$ cat config.mk
export PLATFORM = asap7
export DESIGN_NAME = s_p_deserializer
export DESIGN_NICKNAME = d
export VERILOG_FILES = /design/src/rtl/s_p_deserializer.sv
export SDC_FILE = /design/constraint.sdc
export NUM_CORES = 1
export LEC_CHECK = 0
export ABC_CLOCK_PERIOD_IN_PS = 170
export BUFFER_PORTS_ARGS = -buffer_cell BUFx2_ASAP7_75t_R
export CAP_MARGIN = 25
export CORE_UTILIZATION = 55
export CORNER = BC
export DETAILED_ROUTE_END_ITERATION = 6
export PLACE_DENSITY = 0.87
export SLEW_MARGIN = 5
export SYNTH_ARGS = -nofsm -noshare
export SYNTH_HDL_FRONTEND = slang
export SYNTH_SLANG_ARGS = --single-unit
$ cat constraint.sdc
# times in ps, capacitances in fF
create_clock -name CK -period 170 [get_ports CK]
set_input_delay 34 -clock CK [delete_from_list [all_inputs] [get_ports CK]]
set_output_delay 34 -clock CK [all_outputs]
set_load 1 [all_outputs]
$ cat src/rtl/s_p_deserializer.sv
// Multi-lane serial-to-parallel converter with SYNC-based frame alignment,
// a valid/ready output register and a sticky overrun flag.
// All lanes share one bit counter and complete their words together.
module s_p_deserializer #(
   parameter int C_BITS_OUT  = 8,
   parameter int C_LANES     = 1,
   parameter int C_MSB_FIRST = 0
) (
   input  logic                            CK,
   input  logic                            RST,
   input  logic                            EN,
   input  logic                            SYNC,
   input  logic [C_LANES-1:0]              D,
   input  logic                            CLR_OVR,
   input  logic                            READY,
   output logic [C_LANES*C_BITS_OUT-1:0]   Q,
   output logic                            VALID,
   output logic                            LOCKED,
   output logic                            OVERRUN
);

   localparam int W  = C_BITS_OUT;
   localparam int QW = C_LANES * C_BITS_OUT;
   localparam int CW = (C_BITS_OUT > 1) ? $clog2(C_BITS_OUT) : 1;

   localparam logic [CW-1:0] CNT_ZERO = CW'(0);
   localparam logic [CW-1:0] CNT_ONE  = CW'(1);
   localparam logic [CW-1:0] CNT_LAST = CW'(C_BITS_OUT - 1);

   typedef enum logic [0:0] {
      ST_HUNT = 1'b0,
      ST_LOCK = 1'b1
   } state_t;

   state_t          state_r;
   state_t          state_s;
   logic [CW-1:0]   cnt_r;
   logic [CW-1:0]   cnt_s;
   logic [QW-1:0]   sh_r;
   logic [QW-1:0]   sh_s;
   logic [QW-1:0]   q_r;
   logic [QW-1:0]   q_s;
   logic            valid_r;
   logic            valid_s;
   logic            locked_r;
   logic            locked_s;
   logic            ovr_r;
   logic            ovr_s;
   logic [QW-1:0]   shifted_s;
   logic [QW-1:0]   restart_s;
   logic            done_s;

   // Per-lane candidate register values: normal shift, and a fresh frame whose bit 0 is D.
   always_comb begin
      shifted_s = '0;
      restart_s = '0;
      for (int l = 0; l < C_LANES; l++) begin
         if (C_MSB_FIRST != 0) begin
            shifted_s[l*W +: W] = {sh_r[l*W +: W-1], D[l]};
            restart_s[l*W +: W] = {{(W-1){1'b0}}, D[l]};
         end else begin
            shifted_s[l*W +: W] = {D[l], sh_r[l*W+1 +: W-1]};
            restart_s[l*W +: W] = {D[l], {(W-1){1'b0}}};
         end
      end
   end

   // Alignment FSM: next state, bit counter, shift registers and word-completion strobe.
   always_comb begin
      state_s = state_r;
      cnt_s   = cnt_r;
      sh_s    = sh_r;
      done_s  = 1'b0;
      case (state_r)
         ST_HUNT: begin
            if (EN && SYNC) begin
               state_s = ST_LOCK;
               sh_s    = restart_s;
               cnt_s   = CNT_ONE;
            end else begin
               state_s = ST_HUNT;
            end
         end
         ST_LOCK: begin
            if (EN && SYNC) begin
               // frame restart: partial word dropped, current bit is bit 0
               sh_s  = restart_s;
               cnt_s = CNT_ONE;
            end else if (EN) begin
               sh_s = shifted_s;
               if (cnt_r == CNT_LAST) begin
                  cnt_s  = CNT_ZERO;
                  done_s = 1'b1;
               end else begin
                  cnt_s = cnt_r + CNT_ONE;
               end
            end else if (SYNC) begin
               // marker without a bit: drop the partial word, next bit is bit 0
               sh_s  = '0;
               cnt_s = CNT_ZERO;
            end else begin
               state_s = ST_LOCK;
            end
         end
         default: begin
            state_s = ST_HUNT;
            cnt_s   = CNT_ZERO;
            sh_s    = '0;
         end
      endcase
   end

   // Output register, handshake and sticky overrun (a new overrun beats a clear).
   always_comb begin
      q_s      = q_r;
      valid_s  = valid_r;
      locked_s = (state_s == ST_LOCK);
      if (CLR_OVR) begin
         ovr_s = 1'b0;
      end else begin
         ovr_s = ovr_r;
      end
      if (done_s) begin
         if (valid_r && !READY) begin
            ovr_s = 1'b1;
         end else begin
            q_s     = shifted_s;
            valid_s = 1'b1;
         end
      end else if (valid_r && READY) begin
         valid_s = 1'b0;
      end else begin
         valid_s = valid_r;
      end
   end

   // State and datapath registers with asynchronous reset.
   always_ff @(posedge CK or posedge RST) begin
      if (RST) begin
         state_r  <= ST_HUNT;
         cnt_r    <= CNT_ZERO;
         sh_r     <= '0;
         q_r      <= '0;
         valid_r  <= 1'b0;
         locked_r <= 1'b0;
         ovr_r    <= 1'b0;
      end else begin
         state_r  <= state_s;
         cnt_r    <= cnt_s;
         sh_r     <= sh_s;
         q_r      <= q_s;
         valid_r  <= valid_s;
         locked_r <= locked_s;
         ovr_r    <= ovr_s;
      end
   end

   assign Q       = q_r;
   assign VALID   = valid_r;
   assign LOCKED  = locked_r;
   assign OVERRUN = ovr_r;

endmodule

$ cat asap7_excerpts/config.mk
# From asap7/config.mk (excerpt)
# A value set with ?= is a default, which the design's own settings replace.
export DONT_USE_CELLS          = *x1p*_ASAP7* *xp*_ASAP7*
export DONT_USE_CELLS          += SDF* ICG*
export MIN_ROUTING_LAYER       ?= M2
export MIN_CLK_ROUTING_LAYER   ?= M4
export MAX_ROUTING_LAYER       ?= M7
$ cat asap7_excerpts/tech.lef
# From asap7/lef/asap7_tech_1x_201209.lef (excerpt)
LAYER M1
  TYPE ROUTING ;
  DIRECTION VERTICAL ;
  PITCH 0.036 ;
  WIDTH 0.018 ;
END M1
LAYER M2
  TYPE ROUTING ;
  DIRECTION HORIZONTAL ;
  WIDTH 0.018 ;
  PITCH 0.045 0.036 ;
END M2
LAYER M3
  TYPE ROUTING ;
  DIRECTION VERTICAL ;
  PITCH 0.036 ;
  WIDTH 0.018 ;
END M3
LAYER M4
  TYPE ROUTING ;
  DIRECTION HORIZONTAL ;
  PITCH 0.048 ;
  WIDTH 0.024 ;
END M4
LAYER M5
  TYPE ROUTING ;
  DIRECTION VERTICAL ;
  PITCH 0.048 ;
  WIDTH 0.024 ;
END M5
LAYER M6
  TYPE ROUTING ;
  DIRECTION HORIZONTAL ;
  PITCH 0.064 ;
  WIDTH 0.032 ;
END M6
LAYER M7
  TYPE ROUTING ;
  DIRECTION VERTICAL ;
  PITCH 0.064 ;
  WIDTH 0.032 ;
  TYPE ROUTING ;
  DIRECTION VERTICAL ;
END M7
# From asap7/lef/asap7sc7p5t_28_R_1x_220121a.lef (excerpt)
SITE asap7sc7p5t
  CLASS CORE ;
  SIZE 0.054 BY 0.270 ;
END asap7sc7p5t
$ cat asap7_excerpts/setRC.tcl
# From asap7/setRC.tcl (excerpt)
# kohm/um and fF/um, for estimates until the routed wires are extracted.
set_layer_rc -layer M2 -resistance 4.62311E-02 -capacitance 1.84542E-01
set_layer_rc -layer M3 -resistance 3.63251E-02 -capacitance 1.53955E-01
set_layer_rc -layer M4 -resistance 2.03083E-02 -capacitance 1.89434E-01
set_layer_rc -layer M5 -resistance 1.93005E-02 -capacitance 1.71593E-01
set_layer_rc -layer M6 -resistance 1.18619E-02 -capacitance 1.76146E-01
set_layer_rc -layer M7 -resistance 1.25311E-02 -capacitance 1.47030E-01
set_wire_rc -signal -resistance 3.23151E-02 -capacitance 1.73323E-01
set_wire_rc -clock -resistance 5.13971E-02 -capacitance 1.44549E-01
$ cat asap7_excerpts/cells.lib
/* Parts of the Liberty data used for synthesis and timing (excerpt, values as in the source).
   Cells: for some kinds of gate, the type with the most instances after synthesis of the first run.
   It also covers part of the worst setup path after layout of the first run. Some of that path's
   arcs have their delay table, with only the index points near the path's slews and loads. The
   other tables are samples, cut to their first index points. Units and nominal conditions, the same
   in each file, are given once. Everything else is left out. */
/* asap7/lib/NLDM/asap7sc7p5t_AO_RVT_FF_nldm_211120.lib.gz */
library (asap7sc7p5t_AO_RVT_FF_nldm_211120) {
  delay_model : table_lookup;
  capacitive_load_unit (1,ff);
  leakage_power_unit : "1pW";
  time_unit : "1ps";
  voltage_unit : "1V";
  input_threshold_pct_fall : 50;
  input_threshold_pct_rise : 50;
  nom_temperature : 0;
  nom_voltage : 0.77;
  output_threshold_pct_fall : 50;
  output_threshold_pct_rise : 50;
  slew_lower_threshold_pct_fall : 10;
  slew_lower_threshold_pct_rise : 10;
  slew_upper_threshold_pct_fall : 90;
  slew_upper_threshold_pct_rise : 90;
  operating_conditions (PVT_0P77V_0C) {
    process : 1;
    temperature : 0;
    voltage : 0.77;
  }
  cell (AO21x1_ASAP7_75t_R) {
    area : 0.08748;
    leakage_power () {
      value : 82.0151;
    }
    pin (Y) {
      direction : output;
      function : "(A1 * A2) + (B)";
      max_capacitance : 46.08;
    }
    pin (A1) {
      direction : input;
      capacitance : 0.620008;
      rise_capacitance : 0.620008;
      fall_capacitance : 0.611597;
    }
    pin (A2) {
      direction : input;
      capacitance : 0.634173;
      rise_capacitance : 0.634173;
      fall_capacitance : 0.634001;
    }
    pin (B) {
      direction : input;
      capacitance : 0.634463;
      rise_capacitance : 0.626818;
      fall_capacitance : 0.634463;
    }
  }
}
/* asap7/lib/NLDM/asap7sc7p5t_INVBUF_RVT_FF_nldm_220122.lib.gz */
library (asap7sc7p5t_INVBUF_RVT_FF_nldm_211120) {
  lu_table_template (delay_template_7x7_x1) {
    variable_1 : input_net_transition;
    variable_2 : total_output_net_capacitance;
  }
  cell (BUFx2_ASAP7_75t_R) {
    area : 0.0729;
    pin (Y) {
      direction : output;
      function : "A";
      max_capacitance : 92.16;
      timing () {
        related_pin : "A";
        timing_sense : positive_unate;
        timing_type : combinational;
        cell_rise (delay_template_7x7_x1) {
          index_1 ("10, 20, 40");
          index_2 ("1.44, 2.88, 5.76");
          values ( \
            "14.375, 16.6819, 20.7855", \
            "17.1077, 19.4002, 23.4934", \
            "20.8177, 23.184, 27.2907" \
          );
        }
      }
    }
    pin (A) {
      direction : input;
      capacitance : 0.577042;
      rise_capacitance : 0.577042;
      fall_capacitance : 0.576706;
    }
  }
  cell (INVx1_ASAP7_75t_R) {
    area : 0.04374;
    leakage_power () {
      value : 32.6162;
    }
    pin (Y) {
      direction : output;
      function : "!A";
      max_capacitance : 46.08;
    }
    pin (A) {
      direction : input;
      capacitance : 0.683716;
      rise_capacitance : 0.683678;
      fall_capacitance : 0.683716;
    }
  }
  cell (INVx2_ASAP7_75t_R) {
    area : 0.05832;
    pin (Y) {
      direction : output;
      function : "!A";
      max_capacitance : 92.16;
      timing () {
        related_pin : "A";
        timing_sense : negative_unate;
        timing_type : combinational;
        cell_rise (delay_template_7x7_x1) {
          index_1 ("20, 40");
          index_2 ("1.44, 2.88, 5.76");
          values ( \
            "8.25895, 11.2629, 15.8389", \
            "10.978, 14.9511, 21.1601" \
          );
        }
      }
    }
    pin (A) {
      direction : input;
      capacitance : 1.32045;
      rise_capacitance : 1.31949;
      fall_capacitance : 1.32045;
    }
  }
}
/* asap7/lib/NLDM/asap7sc7p5t_OA_RVT_FF_nldm_211120.lib.gz */
library (asap7sc7p5t_OA_RVT_FF_nldm_211120) {
  cell (OA21x2_ASAP7_75t_R) {
    area : 0.10206;
    leakage_power () {
      value : 118.393;
    }
    pin (Y) {
      direction : output;
      function : "(A1 * B) + (A2 * B)";
      max_capacitance : 92.16;
    }
    pin (A1) {
      direction : input;
      capacitance : 0.618357;
      rise_capacitance : 0.61012;
      fall_capacitance : 0.618357;
    }
    pin (A2) {
      direction : input;
      capacitance : 0.64849;
      rise_capacitance : 0.64849;
      fall_capacitance : 0.648421;
    }
    pin (B) {
      direction : input;
      capacitance : 0.636321;
      rise_capacitance : 0.636321;
      fall_capacitance : 0.629252;
    }
  }
}
/* asap7/lib/NLDM/asap7sc7p5t_SIMPLE_RVT_FF_nldm_211120.lib.gz */
library (asap7sc7p5t_SIMPLE_RVT_FF_nldm_250407) {
  cell (NAND2x1_ASAP7_75t_R) {
    area : 0.08748;
    cell_leakage_power : 73.0228;
    leakage_power () {
      value : 73.0228;
    }
    pin (Y) {
      direction : output;
      function : "(!A) + (!B)";
      max_capacitance : 46.08;
    }
    pin (A) {
      direction : input;
      capacitance : 1.07898;
      rise_capacitance : 1.07898;
      fall_capacitance : 1.04531;
    }
    pin (B) {
      direction : input;
      capacitance : 1.08055;
      rise_capacitance : 1.07894;
      fall_capacitance : 1.08055;
    }
  }
}
/* asap7/lib/NLDM/asap7sc7p5t_SEQ_RVT_FF_nldm_220123.lib */
library (asap7sc7p5t_SEQ_RVT_FF_nldm_220123) {
  lu_table_template (delay_template_7x7) {
    variable_1 : input_net_transition;
    variable_2 : total_output_net_capacitance;
  }
  power_lut_template (passive_power_template_7x1) {
    variable_1 : input_transition_time;
  }
  cell (DFFASRHQNx1_ASAP7_75t_R) {
    area : 0.37908;
    leakage_power () {
      value : 190.671;
    }
    pin (QN) {
      direction : output;
      function : "IQN";
      max_capacitance : 46.08;
      timing () {
        related_pin : "CLK";
        timing_sense : non_unate;
        timing_type : rising_edge;
        cell_fall (delay_template_7x7) {
          index_1 ("20, 40, 80");
          index_2 ("2.88, 5.76");
          values ( \
            "51.0991, 60.73", \
            "55.2367, 64.8754", \
            "60.7485, 70.3828" \
          );
        }
      }
    }
    pin (CLK) {
      direction : input;
      capacitance : 0.503152;
      rise_capacitance : 0.503152;
      fall_capacitance : 0.502958;
      internal_power () {
        when : "(!D * !RESETN * !SETN * !QN)";
        rise_power (passive_power_template_7x1) {
          index_1 ("5, 10, 20");
          values ( \
            "0.3345, 0.32966, 0.324972" \
          );
        }
      }
    }
    pin (D) {
      direction : input;
      capacitance : 0.623429;
      rise_capacitance : 0.623429;
      fall_capacitance : 0.620511;
    }
    pin (RESETN) {
      direction : input;
      capacitance : 0.802909;
      rise_capacitance : 0.802909;
      fall_capacitance : 0.800303;
    }
    pin (SETN) {
      direction : input;
      capacitance : 1.16446;
      rise_capacitance : 1.16211;
      fall_capacitance : 1.16446;
    }
    ff (IQN,IQNN) {
      clear : "!SETN";
      clocked_on : "CLK";
      next_state : "!D";
      preset : "!RESETN";
    }
  }
}
; Use of the excerpt's cells after synthesis of the first run
[synth_cells_by_type]
columns = cell, count, total_area_um2
row1 = DFFASRHQNx1, 21, 7.961
row2 = INVx1, 14, 0.612
row3 = NAND2x1, 12, 1.050
row4 = OA21x2, 9, 0.919
row5 = AO21x1, 8, 0.700
row6 = BUFx2, 1, 0.073
row7 = INVx2, 1, 0.058
row8 = types not in the excerpt (15), 24, 3.033
row9 = all cells, 90, 14.405

; Cell delays on the worst setup path of the routed design of the first run
; Loads are pin plus wire capacitance. Wire resistance can move a delay away from a plain table lookup.
[layout_launch]
kind = register to output
launch_clk_at_ps = 34.8
[layout_path_arcs]
columns = cell, pins, edge_in_out, input_wire_delay_ps, in_slew_ps, fanout, load_fF, cell_delay_ps
row1 = DFFASRHQNx1, CLK -> QN, rise -> fall, 0.0, 26.9, 5, 4.29, 57.0
row2 = INVx2, A -> Y, fall -> rise, 0.4, 35.4, 4, 3.36, 15.0
row3 = BUFx2, A -> Y, rise -> rise, 0.3, 18.8, 1, 1.17, 16.3
[layout_capture]
arrival_ps = 123.9
required_time_ps = 136.0
slack_ps = 12.1

==> flow_metrics.tcl, run 1 <==
set metrics [dict create \
    rows 18 \
    drcViolationCount 0 \
    dp_hpwl_um 160 \
    io_pins 18 \
    drt_iter0_drc 17 \
    maxCapViolCount 0 \
    hold_violations 0 \
    period_share_pct 92.9 \
    clk_latency_ps 36 \
    num_vias 896 \
    min_from "CLR_OVR" \
    syn_avg_cell_area_um2 0.160 \
    timing.rr.start "VALID" \
    routed_via_density 5.37 \
    gp_routability_congestion 0.503 \
    r2r_end "Q[5]" \
    dr.pass1.iters 2 \
    drv_slew 0 \
    worst_pin_slew_ps 126 \
    rsz0062_at_grt "false" \
    grt_max_degree 22 \
    rrSetupSlack_ps 14 \
    crit_family "flip-flops" \
    synth_cell_type_count 22 \
    synth_top_area_share_pct 55.3 \
    setup_viol 0 \
    critical_path_peak_fanout 5 \
    cts_root_buffer "BUFx2" \
    p_comb_share_pct 21.3 \
    htree_levels 1 \
    port_buffers 17 \
    setup_ws_ps 12.1 \
    die_w_um 7.12 \
    synthTopCellsByArea "DFFASRHQNx1 55%, NAND2x1 7.3%, OAI22x1 7.1%, OA21x2 6.4%, AO21x1 4.9%" \
    cts_setup_buffers 0 \
    antenna_left 0 \
    required_ps 136 \
    p_switching_uw 102 \
    fin_tns_setup_ps 0 \
    min_path_cells 3 \
    drive_gt1_share_pct 32.1 \
    skew_ps 3.54 \
    outcome "completed" \
    die_h_um 7.12 \
    core_area_um2 24.7 \
    start_util_pct 58.4 \
    dpl_worst_slack_ps 12.7 \
    crit_buf_inv 2 \
    period_minus_slack_ps 158 \
    yosysMostFrequentCell "DFFASRHQNx1" \
    cts_made_buffers 3 \
    crit_chain "INVx2 > BUFx2" \
    r2r_cells 3 \
    drt-total-wl_um 203 \
    clkSlewWorstSetupHoldPaths_ps 29 \
    cts_tree "built" \
    hp-class "in2reg" \
    max_stage_delay_ps 57 \
    cellPowerDensity_nw_per_um2 16500 \
    synthesis.area_um2 14.4 \
    yosys_register_bits 21 \
    yosysWarnings 1 \
    critPathSlowestCell "DFFASRHQNx1" \
    swShare_pct 34.8 \
    cts_buffer_depth 2 \
    crit_arrival_ps 124 \
    track_usage_pct 5.58 \
    leakage_nw 7.78 \
    maxSlewHeadroom_pct 60.6 \
    clkPwrFrac_pct 30.5 \
    ys_async_sr_fraction_pct 100 \
    start_kind "register" \
    seqPwrFrac_pct 48.2 \
    grt_pass1_wl_um 352 \
    irDropWorstVdd_mv 7.39 \
    area_growth_pct 23.3 \
    synth_ff_type "DFFASRHQNx1" \
    whs_endpoint "OVERRUN" \
    cp-end-kind "output port" \
    grt_pass1_vias 843 \
    syn_inst 90 \
    internal_power_uw 191 \
    synth_top_area_cell "DFFASRHQNx1" \
    nets 139 \
    synth_common_cells "21 x DFFASRHQNx1, 14 x INVx1, 12 x NAND2x1, 9 x OA21x2, 8 x AO21x1" \
    clock_sinks 21 \
    wl_per_cell_um 1.22 \
    synth-seq-area-share_pct 55.3 \
    grt_overflow_total 0 \
    path_class "reg2out" \
    die-area_um2 50.7 \
    max_freq_mhz 6330 \
    diodes 0 \
]
## sequential cells by signal, indices dropped and copies added (netlist names)
register	flops
sh_r	7
LOCKED	1
cnt_r	3
VALID	1
Q	8
OVERRUN	1
## metal layers
metal  vias up  routed length, um  GRT usage, %
M6           0                  0             0
M2         493                 74          11.4
M3          37                104          10.9
M5           0                 10          3.16
M7           -                  0             0
M4          13                 13          2.09
M1         353                  -             -
## kinds of logic (layout without fill, tap and decap cells)
family                 Yosys count  count (layout)  synth area share [%]
buffers and inverters           21              42                  9.01
AOI/OAI and AO/OA               28              28                  21.7
DFF                             21              21                  55.3
other                            1              21                 0.304
and+or+nand+nor                 19              19                  13.8
## placed cells by master, fill, tap and decap left out
cell type and n:
BUFx3 4, OAI21x1 2, INVx1 14, OR4x2 1, OA21x2 9, AO22x1 1, BUFx2 21, OR3x1 1
NOR2x1 1, DFFASRHQNx1 21, OAI22x1 7, INVx2 1, AO21x1 8, AND5x2 1, OA211x2 1, TIEHIx1 21
NOR3x1 1, OR2x2 1, NAND2x1 12, INVx4 2, OR3x2 1
## stage by stage
stage / hold WS, ps / power [mW] / cell area, um2 / utilization (%) / std cells
global route: 8.83 / 0.303 / 17.8 / 72.0 / 167
detailed placement: 38.9 / 0.207 / 17.4 / 70.4 / 162
global placement: 38.4 / 0.206 / 17.4 / 70.4 / 162
CTS: 10.1 / 0.294 / 17.8 / 72.0 / 167
finish: 10.4 / 0.293 / 17.8 / 72.0 / 167
floorplan: 28.1 / 0.189 / 15.3 / - / 110
## timing repair
item,CTS,global route
hold endpoints to repair,1,0
hold buffers,1,0
gates resized for setup,0,0
## worst max path at each step
stage,startpoint,end,slack [ps],cells after the start
finish,LOCKED,LOCKED,12,2
CTS,LOCKED,LOCKED,12,2
detailed placement,SYNC,Q[3],13,4
floorplan,cnt_r[1],Q[0],4,5
global route,LOCKED,LOCKED,9,2
global placement,SYNC,Q[3],14,4
## final cells by class
class,count,area [um2]
Sequential cell,21,7.96
Fill cell,138,6.91
Multi-Input combinational cell,47,5.10
Timing Repair Buffer,22,1.66
Tap cell,36,1.05
Tie cell,21,0.919
Inverter,16,0.758
Clock buffer,3,0.219
Clock inverter,1,0.0875
## power by group through the flow
stage | Combinational (mW) | Clock (mW) | Sequential [mW]
floorplan | 0.0434 | 0 | 0.146
global placement | 0.0612 | 0 | 0.145
detailed placement | 0.0621 | 0 | 0.145
CTS | 0.0628 | 0.0902 | 0.141
global route | 0.0660 | 0.0949 | 0.142
finish | 0.0623 | 0.0893 | 0.141
## tightest hold or removal path, cell delays in order
cell and delay (ps):
BUFx2 10, BUFx2 12, OAI22x1 5
Power figures use the tool's default switching activity.
==> run 2: changes to the inputs <==
--- a/config.mk
+++ b/config.mk
@@ -11,7 +11,7 @@
 export CORE_UTILIZATION = 55
 export CORNER = BC
 export DETAILED_ROUTE_END_ITERATION = 6
-export PLACE_DENSITY = 0.87
+export PLACE_DENSITY = 0.79
 export SLEW_MARGIN = 5
 export SYNTH_ARGS = -nofsm -noshare
 export SYNTH_HDL_FRONTEND = slang
==> flow_metrics.tcl, run 2 (synthesis gave the netlist of run 1 again) <==
set metrics [dict create \
    setup.worst_path.end "LOCKED" \
    maxCapViolCount 0 \
    die-area_um2 50.7 \
    timing.rr.start "VALID" \
    grt_pass1_vias 863 \
    fin_cells 167 \
    grt_overflow_total 0 \
    worst_hold_slack_ps 11.4 \
    nets 139 \
    clk_latency_ps 35 \
    rsz0062_at_grt "false" \
    wl_per_cell_um 1.23 \
    setup_viol 0 \
    drv_slew 0 \
    routed_via_density 5.53 \
    grt_max_degree 22 \
    track_usage_pct 5.69 \
    dpl.cell_count 162 \
    cts_made_buffers 3 \
    period_share_pct 92.4 \
    clock_sinks 21 \
    rrSetupSlack_ps 14 \
    gp_routability_congestion 0.484 \
    cp-end-kind "output port" \
    total_power_uw 324 \
    crit_arrival_ps 123 \
    drcViolationCount 0 \
    grt_pass1_wl_um 362 \
    diodes 0 \
    antenna_left 0 \
    area_growth_pct 24.3 \
    dr.pass1.iters 2 \
    path_class "reg2out" \
    num_vias 924 \
    setup_ws_ps 12.9 \
    drive_gt1_share_pct 32.1 \
    required_ps 136 \
    cts_buffer_depth 2 \
    fin_util_pct 72.6 \
    start_util_pct 58.4 \
    fin_tns_setup_ps 0 \
    outcome "completed" \
    cp-startpoint "LOCKED" \
    dpl_worst_slack_ps 12.3 \
    port_buffers 17 \
    skew_ps 2.76 \
    max_freq_mhz 6370 \
    die_w_um 7.12 \
    r2r_cells 3 \
    hold_violations 0 \
    fill_cells 142 \
    drt_iter0_drc 24 \
    clkSlewWorstSetupHoldPaths_ps 26 \
    core_area_um2 24.7 \
    critical_path_peak_fanout 5 \
    mostFrequentLayoutCells "21 x DFFASRHQNx1, 21 x TIEHIx1, 21 x BUFx2" \
    r2r_end "Q[2]" \
    irDropWorstVdd_mv 9.65 \
    cts_setup_buffers 0 \
    largest_reg_flops 8 \
    htree_levels 1 \
    place_area_um2 17.4 \
    io_pins 18 \
    worst_pin_slew_ps 125 \
    start_kind "register" \
    min_path_cells 3 \
    die_h_um 7.12 \
    cts_tree "built" \
    cellPowerDensity_nw_per_um2 18100 \
    drt-total-wl_um 206 \
    hp-class "in2reg" \
    rows 18 \
    cts_root_buffer "BUFx2" \
    dp_hpwl_um 159 \
    fin_area_um2 17.9 \
    period_minus_slack_ps 157 \
    leakage_nw 7.94 \
    maxSlewHeadroom_pct 61.1 \
]
run 2: cell types whose count changed in the layout (fill, tap and decap cells not counted):
cell    before  now
BUFx12       0    1
INVx4        2    1
run 2: final cells by class:
class | count | area, um2 | area share, %
Tap cell | 36 | 1.05 | 5.86
Inverter | 16 | 0.758 | 4.23
Timing Repair Buffer | 22 | 1.66 | 9.28
Multi-Input combinational cell | 47 | 5.10 | 28.5
Clock buffer | 4 | 0.452 | 2.52
Tie cell | 21 | 0.919 | 5.13
Sequential cell | 21 | 7.96 | 44.5
run 2: worst min path at each step:
stage          startpoint  endpoint  slack (ps)
2_1_floorplan     CLR_OVR   OVERRUN          28
3_5_place_dp      OVERRUN   OVERRUN          39
4_1_cts           CLR_OVR   OVERRUN         0.2
6_report          CLR_OVR   OVERRUN          11
3_3_place_gp      OVERRUN   OVERRUN          38
5_1_grt           CLR_OVR   OVERRUN          10
run 2: repair_timing:
item	in CTS	in global routing
hold endpoints to repair	0	1
gates resized for setup	0	0
hold buffers	0	1
run 2: critical path: stages (launching register included):
cell         delay (ps)
DFFASRHQNx1          56
INVx2                15
BUFx2                16
run 2: metal layers:
| metal | track usage, % | vias up | routed length (um) |
|---|---|---|---|
| M7 | 0 | - | 0 |
| M6 | 0 | 0 | 0 |
| M3 | 11.1 | 52 | 99 |
| M4 | 2.17 | 14 | 19 |
| M5 | 2.73 | 0 | 10 |
| M2 | 12.0 | 505 | 77 |
| M1 | - | 353 | - |
run 2: power breakdown:
group          total (mW)  switching, mW  internal [mW]
sequential          0.141        0.00712          0.134
clock               0.121         0.0569         0.0638
combinational      0.0624         0.0334         0.0290
==> run 3: changes to the inputs <==
--- a/config.mk
+++ b/config.mk
@@ -6,7 +6,7 @@
 export NUM_CORES = 1
 export LEC_CHECK = 0
 export ABC_CLOCK_PERIOD_IN_PS = 170
-export BUFFER_PORTS_ARGS = -buffer_cell BUFx2_ASAP7_75t_R
+export BUFFER_PORTS_ARGS = -buffer_cell BUFx4_ASAP7_75t_R
 export CAP_MARGIN = 25
 export CORE_UTILIZATION = 55
 export CORNER = BC
==> flow_metrics.tcl, run 3 (synthesis gave the netlist of run 1 again) <==
set metrics [dict create \
    internal_power_uw 233 \
    period_share_pct 94.8 \
    nets 138 \
    required_ps 136 \
    die_h_um 7.12 \
    drive_gt1_share_pct 31.5 \
    rsz0062_at_grt "false" \
    p_switching_uw 97.4 \
    core_area_um2 24.7 \
    drcViolationCount 0 \
    clk_latency_ps 34 \
    dpl.cell_count 162 \
    port_buffers 17 \
    outcome "completed" \
    routed_via_density 5.39 \
    clock_sinks 21 \
    drt-total-wl_um 210 \
    dpl_worst_slack_ps 11.2 \
    start_util_pct 58.4 \
    htree_levels 1 \
    worst_pin_slew_ps 125 \
    cts_root_buffer "BUFx2" \
    wl_per_cell_um 1.27 \
    max_freq_mhz 6200 \
    area_growth_pct 27.2 \
    grt_max_degree 22 \
    num_vias 894 \
    start_kind "register" \
    largest_reg_flops 8 \
    die-area_um2 50.7 \
    grt_pass1_vias 841 \
    cp-end-kind "output port" \
    cts_resized 0 \
    setup_ws_ps 8.81 \
    swShare_pct 29.5 \
    mostFrequentLayoutCells "21 x DFFASRHQNx1, 21 x TIEHIx1, 17 x BUFx4" \
    critical_path_peak_fanout 5 \
    grt_overflow_total 0 \
    m4_length_um 14 \
    leakage_nw 8.54 \
    dp_hpwl_um 165 \
    wl_m2_um 80 \
    cellPowerDensity_nw_per_um2 18000 \
    hold_violations 0 \
    diodes 0 \
    gp_routability_congestion 0.490 \
    fin_tns_setup_ps 0 \
    maxSlewHeadroom_pct 61.0 \
    drt_iter0_drc 23 \
    antenna_left 0 \
    cts_buffer_depth 2 \
    rows 18 \
    cts_made_buffers 3 \
    cts_setup_buffers 0 \
    total_power_uw 331 \
    path_class "reg2out" \
    wl_m3_um 106 \
    io_pins 18 \
    die_w_um 7.12 \
    track_usage_pct 5.58 \
    period_minus_slack_ps 161 \
    drv_slew 0 \
    cts_tree "built" \
    irDropWorstVdd_mv 8.69 \
    skew_ps 2.57 \
    crit_arrival_ps 127 \
    seqPwrFrac_pct 42.6 \
    p_comb_share_pct 21.0 \
    clkSlewWorstSetupHoldPaths_ps 25 \
    dr.pass1.iters 2 \
    setup_viol 0 \
    clkPwrFrac_pct 36.4 \
    hp-class "in2reg" \
    fin_cells 166 \
    cts_hold_buf 0 \
    maxCapViolCount 0 \
    grt_pass1_wl_um 366 \
]
[run 3: worst paths after layout]
path,from,endpoint,slack (ps),cells after the start
min,CLR_OVR,OVERRUN,5,2
min reg2reg,OVERRUN,OVERRUN,39,1
max reg2reg,VALID,Q[4],13,3
max,LOCKED,LOCKED,9,2
max in group asynchronous,RST,cnt_r[2],118,2
min in group asynchronous,RST,OVERRUN,31,2
[run 3: power by group through the flow]
stage	clock network, mW	logic, mW	registers [mW]
floorplan	0	0.0434	0.146
detailed placement	0	0.0696	0.145
finish	0.120	0.0694	0.141
global route	0.126	0.0728	0.142
global placement	0	0.0685	0.145
CTS	0.121	0.0699	0.141
[run 3: routing by layer]
metal	share of wire, %	GRT usage (%)
M7	0	0
M5	3.8	2.73
M2	38	12.1
M4	6.7	1.75
M6	0	0
M3	50	10.9
[run 3: critical path: stages (launching register included)]
cell	delay [ps]
DFFASRHQNx1	56
INVx2	15
BUFx4	21
[run 3: cell type report]
type	count	area (um2)
Multi-Input combinational cell	47	5.10
Tie cell	21	0.919
Tap cell	36	1.05
Sequential cell	21	7.96
Clock buffer	4	0.452
Timing Repair Buffer	21	2.08
Fill cell	137	6.34
Inverter	16	0.758
[run 3: through the flow]
| stage | util (%) | instance area, um2 | hold WS (ps) |
|---|---|---|---|
| after floorplan | - | 15.3 | 28.1 |
| after global placement | 72.5 | 17.9 | 38.4 |
| after detailed placement | 72.5 | 17.9 | 39.1 |
| after CTS | 74.3 | 18.3 | 5.11 |
| after global routing | 74.3 | 18.3 | 4.08 |
| final | 74.3 | 18.3 | 5.17 |
